**config.mk**
```make
export PLATFORM = asap7
export DESIGN_NAME = wide_exec_seq_flat
export DESIGN_NICKNAME = d
export VERILOG_FILES = /design/src/rtl/wide_exec_seq_if.sv /design/src/rtl/wide_exec_seq.sv /design/src/flat_wrapper.sv
export SDC_FILE = /design/constraint.sdc
export NUM_CORES = 1
export LEC_CHECK = 0
export BUFFER_PORTS_ARGS = -buffer_cell BUFx2_ASAP7_75t_R
export CAP_MARGIN = 20
export CORE_MARGIN = 1.5
export CORE_UTILIZATION = 60
export CORNER = BC
export CTS_BUF_LIST = BUFx8_ASAP7_75t_R
export CTS_CLUSTER_DIAMETER = 5
export DETAILED_ROUTE_END_ITERATION = 10
export PLACE_DENSITY = 0.87
export SLEW_MARGIN = 20
export SYNTH_ARGS = -nofsm -noshare
export SYNTH_HDL_FRONTEND = slang
export SYNTH_SLANG_ARGS = --single-unit
```
**constraint.sdc**
```tcl
# times in ps, capacitances in fF
create_clock -name clk_i -period 493 [get_ports clk_i]
set_input_delay 147.9 -clock clk_i [delete_from_list [all_inputs] [get_ports clk_i]]
set_output_delay 147.9 -clock clk_i [all_outputs]
set_load 2 [all_outputs]
```
**src/rtl/wide_exec_seq_if.sv**
```systemverilog
// Bus between the 16-bit execute sequencer, its controller and the 8-bit ALU.
// The slave side is the sequencer; the master side is the controller plus ALU.
interface wide_exec_seq_if;
    logic        start;
    logic [2:0]  op;
    logic [15:0] a;
    logic [15:0] b;
    logic        sc_in;
    logic [7:0]  alu_a;
    logic [7:0]  alu_b;
    logic [2:0]  alu_op;
    logic        alu_sc_in;
    logic [7:0]  alu_out;
    logic        alu_sc_out;
    logic        alu_zero;
    logic [15:0] result;
    logic        carry;
    logic        zero16;
    logic        busy;
    logic        done;

    modport slave (
        input  start, op, a, b, sc_in, alu_out, alu_sc_out, alu_zero,
        output alu_a, alu_b, alu_op, alu_sc_in, result, carry, zero16, busy, done
    );

    modport master (
        output start, op, a, b, sc_in, alu_out, alu_sc_out, alu_zero,
        input  alu_a, alu_b, alu_op, alu_sc_in, result, carry, zero16, busy, done
    );
endinterface

```
**src/rtl/wide_exec_seq.sv**
```systemverilog
// Two-pass 16-bit execute sequencer: drives an 8-bit ALU once per byte, chaining
// the carry/shift bit between passes, and returns a registered 16-bit result.
module wide_exec_seq (
    input  logic            clk_i,
    input  logic            rst_ni,
    wide_exec_seq_if.slave  bus
);
    localparam logic [2:0] OP_ADD = 3'b000;
    localparam logic [2:0] OP_LSH = 3'b001;
    localparam logic [2:0] OP_RSH = 3'b010;
    localparam logic [2:0] OP_NOP = 3'b111;

    typedef enum logic [1:0] {S_IDLE, S_FIRST, S_SECOND} state_t;

    state_t      state_q, state_d;
    logic [15:0] op_a_q, op_b_q;
    logic [2:0]  op_r_q;
    logic        c_q, msw_first_q, z1_q;
    logic [15:0] res_q;
    logic [15:0] result_q;
    logic        carry_q, zero16_q, done_q;
    logic        chained;
    logic        hi_sel;

    assign chained = (op_r_q == OP_ADD) || (op_r_q == OP_LSH) || (op_r_q == OP_RSH);
    // Byte under work: FIRST takes the MSB only for right shifts, SECOND takes the other one.
    assign hi_sel  = (state_q == S_FIRST) ? msw_first_q : ~msw_first_q;

    always_comb begin
        state_d       = state_q;
        bus.alu_a     = 8'h00;
        bus.alu_b     = 8'h00;
        bus.alu_op    = OP_NOP;
        bus.alu_sc_in = 1'b0;
        case (state_q)
            S_IDLE: begin
                if (bus.start) state_d = S_FIRST;
            end
            S_FIRST, S_SECOND: begin
                bus.alu_a     = hi_sel ? op_a_q[15:8] : op_a_q[7:0];
                bus.alu_b     = hi_sel ? op_b_q[15:8] : op_b_q[7:0];
                bus.alu_op    = op_r_q;
                bus.alu_sc_in = chained & c_q;
                state_d       = (state_q == S_FIRST) ? S_SECOND : S_IDLE;
            end
            default: state_d = S_IDLE;
        endcase
    end

    always_ff @(posedge clk_i or negedge rst_ni) begin
        if (!rst_ni) begin
            state_q <= S_IDLE;
        end else begin
            state_q <= state_d;
        end
    end

    always_ff @(posedge clk_i or negedge rst_ni) begin
        if (!rst_ni) begin
            op_a_q      <= 16'h0000;
            op_b_q      <= 16'h0000;
            op_r_q      <= 3'b000;
            c_q         <= 1'b0;
            msw_first_q <= 1'b0;
            z1_q        <= 1'b0;
            res_q       <= 16'h0000;
            result_q    <= 16'h0000;
            carry_q     <= 1'b0;
            zero16_q    <= 1'b0;
            done_q      <= 1'b0;
        end else begin
            done_q <= 1'b0;
            case (state_q)
                S_IDLE: begin
                    if (bus.start) begin
                        op_a_q      <= bus.a;
                        op_b_q      <= bus.b;
                        op_r_q      <= bus.op;
                        c_q         <= bus.sc_in;
                        msw_first_q <= (bus.op == OP_RSH);
                    end
                end
                S_FIRST: begin
                    if (hi_sel) res_q[15:8] <= bus.alu_out;
                    else        res_q[7:0]  <= bus.alu_out;
                    c_q  <= bus.alu_sc_out;
                    z1_q <= bus.alu_zero;
                end
                S_SECOND: begin
                    // The second byte is merged straight into the visible result.
                    result_q <= hi_sel ? {bus.alu_out, res_q[7:0]} : {res_q[15:8], bus.alu_out};
                    carry_q  <= bus.alu_sc_out;
                    zero16_q <= z1_q & bus.alu_zero;
                    done_q   <= 1'b1;
                end
                default: ;
            endcase
        end
    end

    assign bus.result = result_q;
    assign bus.carry  = carry_q;
    assign bus.zero16 = zero16_q;
    assign bus.busy   = (state_q != S_IDLE);
    assign bus.done   = done_q;
endmodule

```
**src/flat_wrapper.sv**
```systemverilog
// flat-port wrapper written by rule: the top's interface ports become plain ports
module wide_exec_seq_flat 
  (clk_i, rst_ni, bus_start, bus_op, bus_a, bus_b, bus_sc_in, bus_alu_out, bus_alu_sc_out, bus_alu_zero, bus_alu_a, bus_alu_b, bus_alu_op, bus_alu_sc_in, bus_result, bus_carry, bus_zero16, bus_busy, bus_done);
  wide_exec_seq_if bus_i ();
  input  logic clk_i;
  input  logic rst_ni;
  input wire logic [$bits(bus_i.start)-1:0] bus_start;
  input wire logic [$bits(bus_i.op)-1:0] bus_op;
  input wire logic [$bits(bus_i.a)-1:0] bus_a;
  input wire logic [$bits(bus_i.b)-1:0] bus_b;
  input wire logic [$bits(bus_i.sc_in)-1:0] bus_sc_in;
  input wire logic [$bits(bus_i.alu_out)-1:0] bus_alu_out;
  input wire logic [$bits(bus_i.alu_sc_out)-1:0] bus_alu_sc_out;
  input wire logic [$bits(bus_i.alu_zero)-1:0] bus_alu_zero;
  output wire logic [$bits(bus_i.alu_a)-1:0] bus_alu_a;
  output wire logic [$bits(bus_i.alu_b)-1:0] bus_alu_b;
  output wire logic [$bits(bus_i.alu_op)-1:0] bus_alu_op;
  output wire logic [$bits(bus_i.alu_sc_in)-1:0] bus_alu_sc_in;
  output wire logic [$bits(bus_i.result)-1:0] bus_result;
  output wire logic [$bits(bus_i.carry)-1:0] bus_carry;
  output wire logic [$bits(bus_i.zero16)-1:0] bus_zero16;
  output wire logic [$bits(bus_i.busy)-1:0] bus_busy;
  output wire logic [$bits(bus_i.done)-1:0] bus_done;
  assign bus_i.start = bus_start;
  assign bus_i.op = bus_op;
  assign bus_i.a = bus_a;
  assign bus_i.b = bus_b;
  assign bus_i.sc_in = bus_sc_in;
  assign bus_i.alu_out = bus_alu_out;
  assign bus_i.alu_sc_out = bus_alu_sc_out;
  assign bus_i.alu_zero = bus_alu_zero;
  assign bus_alu_a = bus_i.alu_a;
  assign bus_alu_b = bus_i.alu_b;
  assign bus_alu_op = bus_i.alu_op;
  assign bus_alu_sc_in = bus_i.alu_sc_in;
  assign bus_result = bus_i.result;
  assign bus_carry = bus_i.carry;
  assign bus_zero16 = bus_i.zero16;
  assign bus_busy = bus_i.busy;
  assign bus_done = bus_i.done;
  wide_exec_seq u_core (.clk_i(clk_i), .rst_ni(rst_ni), .bus(bus_i));
endmodule
```
[Word-level counts from Yosys, hierarchy flattened]
Index checks and enable logic that the tools add are counted.
Word-level totals
  register bits: 75
  bits of input ports: 49
  output and inout bits: 40
  logic and storage cells: 48
Cells by class
  eq/ne operators: 6
  muxes and demuxes: 14
  bitwise gates (word level): 4
  reductions and logical operators: 11
Operators with widths (count)
  8-bit two-way mux: 4
  16-bit two-way mux: 1
  2-bit AND reduction: 4
  3-bit by 2-bit equality test with 1-bit output, second input constant: 2
  1-bit two-way mux: 4
  2-bit two-way mux: 2
  2-bit case mux with 2 select lines: 1
  2-bit nonzero test: 2
  3-bit by 1-bit equality test with 1-bit output, second input constant: 1
  3-bit zero test: 1
  3-bit two-way mux: 1
  1-bit bitwise AND: 2
  2-bit by 1-bit equality test with 1-bit output, second input constant: 1
  2-bit equality test, second input constant: 1
  2-bit zero test: 1
  1-bit logical OR: 2
  2-bit != test, second input constant: 1
  1-bit NOT: 2
  1-bit case mux with 2 select lines: 1
  2-bit OR reduction: 1

[Longest topological paths before layout]
  depth in word-level cells: 5
  depth in mapped cells: 7
  depth with buffers taken out: 5

[Worst setup path before layout]
No wires, ideal clock.
  path kind: flip-flop to output port
  start: reg u_core.state_q[0]
  end: out bus_alu_a[0]
  arrival time: 153.2 ps
  required time: 345.1 ps
  path slack: 191.9 ps
  cell stages (with the launch flop): 8
  buffers on the path: 3
  cell sequence: DFFASRHQNx1 BUFx6f INVx3 AND3x1 BUFx6f NOR2x2 BUFx6f AOI211x1
Between the ends
  cells in the longest elaborated chain, start to end: 4
  elaborated cells on any way between the ends: 6
Ends and longest elaborated chain
  from (decl): line wide_exec_seq.sv:15  | state_t state_q, state_d;
  from (signal assigned): line wide_exec_seq.sv:54  | state_q <= state_d;
  2-bit by 1-bit equality test with 1-bit output: line wide_exec_seq.sv:27, wide_exec_seq.sv:35
  1-bit two-way mux: line wide_exec_seq.sv:27  | assign hi_sel = (state_q == S_FIRST) ? msw_first_q : ~msw_first_q;
  8-bit two-way mux: line wide_exec_seq.sv:40  | bus.alu_a = hi_sel ? op_a_q[15:8] : op_a_q[7:0];
  8-bit two-way mux *: line wide_exec_seq.sv:35  | case (state_q)
  to (decl): line flat_wrapper.sv:15  | output wire logic [$bits(bus_i.alu_a)-1:0] bus_alu_a;
Mark *: on every way between the ends. The rest lies on a longest branch, timed or not.

[Worst setup path after layout]
  start: reg u_core.state_q[0]
  end: out bus_alu_a[4]
Same word-level chain as after synthesis.

==> metrics.md <==
| Metric | Value |
|---|---|
| P per Cell Area | 13200 nW/µm² |
| Worst Hold Margin | 38.2 ps |
| R2R Path End | u_core.res_q[1] |
| Crit Path Max Fanout | 18 |
| DP Wirelength | 785 µm |
| M2 WL | 408 µm |
| Final TNS setup | 0 ps |
| Relative slew slack | 0.581 |
| Synth cell types | 30 |
| IO Pins | 89 |
| H-Tree Level Count | 3 |
| First-pass GRT wire length | about 1800 µm |
| Critical path arrival | about 270 ps |
| Mapped Area | 54.8 µm² |
| Sequential group share of total power | 0.430 |
| Final max-slew violation count | 0 |
| Cell-internal power | 579 µW |
| Post-Syn Area per Cell | 0.157 µm² |
| Die area | 158 µm² |
| Slowest stage cell, crit path | DFFASRHQNx1 |
| Nature of the critical path startpoint | flop |
| DRT iter0 DRCs | 91 |
| CP top delay family | simple AND/OR/NAND/NOR gates |
| Min-Delay Path Depth | 1 |
| RSZ-0062 raised after global routing | false |
| CP Buf/Inv Count | 2 |
| # rows | 34 |
| Area Overhead vs Synth | 21.6% |
| Port bufs | 88 |
| Clock transition at the registers of the reported paths | approximately 12 ps |
| Power share of the clock group | 0.216 |
| Clk sinks | 75 |
| Num CTS Buffers | 9 |
| Vias in the first global route | 3438 |
| PostCTS Resize Cnt | 0 |
| Share of layout cells above drive strength 1 | 0.317 |
| Vias | about 3800 |
| Max rail drop VDD | around 3700 µV |
| Req. time, crit path | 345 ps |
| Most common cell after layout, fill and taps aside | BUFx2 |
| Core area | between 80 and 90 µm² |
| Main combinational cell family by area after synthesis | compound AO/OA/AOI/OAI gates |
| CTS tree | done |
| Wire length on M4 | 137 µm |
| # setup viols final | 0 |
| Die X | between 10 and 15 µm |
| Post-synthesis xor/xnor area fraction | 0 |
| Fmax | 2.37 GHz |
| R2R cell count | 4 |
| Die Ht | 12.6 µm |
| Ant diodes | 0 |
| Clock Root Buffer | BUFx8 |
| Final Hold Vio Count | 0 |
| Cells after Synth | 348 |
| Leak pwr | 29.2 nW |
| P_sw | 299 µW |
| M3 wire length | between 400 and 500 µm |
| Worst-Skew Late Latency | 40 ps |
| MaxCap Viol Count | 0 |
| Hold Crit Endpoint | u_core.res_q[4] |
| Net Sw Frac | 0.340 |
| Compound-Gate Fraction of Synth Area | 0.245 |
| Final critical-path required period | around 420 ps |
| DRC Markers | 0 |
| Flop2flop setup slack | 271 ps |
| CTS Buffer Depth | 2 |
| Simple-gate area share of the yosys netlist | 0.157 |
| CTS Hold Bufs | 0 |
| Final Skew | 1.94 ps |
| Synth Flop Type | DFFASRHQNx1 |
| Tot GR Track Use | 0.0838 |
| Final WL | 1100 µm |
| Outcome | finished, final reports clean |
| Critical Path End Type | output port |
| Ys Warns | 1 |
| Vias per cell | 6.61 |
| Kind of critical path | reg2out |
| DRT Pass-1 Iters | 4 |
| Fraction of registers with async set/reset | 1.00 |
| Seq/Total Area, Yosys | 0.519 |
| Cell Chain, Critical Path | INVx3 > AND3x1 > NOR2x2 > AOI211x1 > BUFx2 |
| Adder-cell share of the synthesized area | 0 |
| RR Startpoint | u_core.msw_first_q |
| Filler cells | 425 |
| Post CTS Setup Buffer Count | 0 |
| Number of synthesized register bits | 75 |
| Pin count of the biggest net entering global routing | 76 |
| Worst hold start | u_core.res_q[4] |
| Worst Tran Pin Value | 134 ps |
| Most frequent cells in the layout | BUFx2 (88), DFFASRHQNx1 (75), TIEHIx1 (75) |
| Hold crit path type | reg2reg |
| Total grt overflow | 0 |
| GP Congestion | 0.539 |
| Antenna Nets Post-Route | 0 |
| Effective utilization at floorplan | 0.628 |
| Avg WL per Cell | 1.91 µm |
| Final #Nets | 548 |
| Tcrit/Tclk final | 0.856 |
| Slowest stage delay, CP | 67 ps |
| Combinational cell fraction of total power | 0.354 |
| DR top layer | M5 |
==> final cells by class <==
class / instances / area, µm² / share of cell area
clock buffers: 11 / 1.92 / 0.0289
multi-input cells: 218 / 22.0 / 0.331
flip-flops and latches: 75 / 28.4 / 0.427
repair buffers: 91 / 7.14 / 0.107
well taps: 68 / 1.98 / 0.0298
clock inverters: 5 / 0.335 / 0.00504
tie cells: 75 / 3.28 / 0.0493
inverters: 29 / 1.49 / 0.0223
==> synth_stat cells (2+ instances only) <==
master | n | share of area
AND2x2 | 2 | 0.0032
AND3x1 | 6 | 0.0096
AO21x1 | 48 | 0.077
AOI211x1 | 16 | 0.051
AOI21x1 | 7 | 0.015
BUFx2 | 9 | 0.012
BUFx3 | 5 | 0.0080
BUFx6f | 9 | 0.024
DFFASRHQNx1 | 75 | 0.52
INVx1 | 24 | 0.019
NAND2x1 | 35 | 0.056
NOR2x1 | 43 | 0.069
NOR2x2 | 2 | 0.0053
OA211x2 | 8 | 0.017
OA21x2 | 34 | 0.063
OAI21x1 | 9 | 0.019
OR4x1 | 3 | 0.0056
==> per-layer routing <==
metal  GRT usage  up-vias
M1             -     1380
M2         0.205     2057
M3         0.145      287
M4        0.0322       59
M5        0.0350        0
M6             0        0
M7             0        -
==> registers in the layout (all words and copies together) (netlist names) <==
signal and cells:
u_core.bus.carry 1, u_core.op_r_q 3, u_core.bus.done 1, u_core.res_q 16
u_core.op_a_q 16, u_core.msw_first_q 1, u_core.op_b_q 16, u_core.c_q 1
u_core.z1_q 1, u_core.bus.zero16 1, u_core.state_q 2, u_core.bus.result 16
==> worst max-delay path by stage <==
| stage | end | start | cells after the start |
|---|---|---|---|
| 3_5_place_dp | bus_alu_a[4] | u_core.state_q[0] | 5 |
| 4_1_cts | bus_alu_b[3] | u_core.state_q[0] | 5 |
| 3_3_place_gp | bus_alu_a[5] | u_core.state_q[0] | 5 |
| 5_1_grt | bus_alu_b[3] | u_core.state_q[0] | 5 |
| 6_report | bus_alu_a[4] | u_core.state_q[0] | 5 |
| 2_1_floorplan | bus_alu_a[0] | u_core.state_q[0] | 7 |
==> worst register-to-register path, delay by kind of cell, from the launching register on <==
family	cells	stage delay [ps]
buf+inv	1	42
flops	1	56
compound gates	1	9
simple gates	2	100
==> metrics by stage <==
stage	instance area [µm²]	cells	setup WS, ps	utilization	total power [mW]
after floorplan	58.0	422	192	-	0.619
after global placement	63.7	554	122	0.730	0.683
after detailed placement	63.7	554	115	0.730	0.689
after CTS	66.0	570	72.7	0.756	0.876
after global routing	66.6	572	61.1	0.763	0.904
final	66.6	572	71.0	0.763	0.877
==> power groups by stage <==
| stage | Clock (mW) | Combinational (mW) | Sequential, mW |
|---|---|---|---|
| 2_1_floorplan | 0 | 0.248 | 0.371 |
| 3_3_place_gp | 0 | 0.303 | 0.380 |
| 3_5_place_dp | 0 | 0.307 | 0.381 |
| 4_1_cts | 0.189 | 0.309 | 0.377 |
| 5_1_grt | 0.196 | 0.327 | 0.381 |
| 6_report | 0.189 | 0.311 | 0.377 |
==> cell families after synthesis <==
logic type | after synthesis
flops | 75
other cells | 1
compound gates | 123
buf+inv | 54
simple gates | 95
No activity file was read; power rests on OpenSTA's default activity.
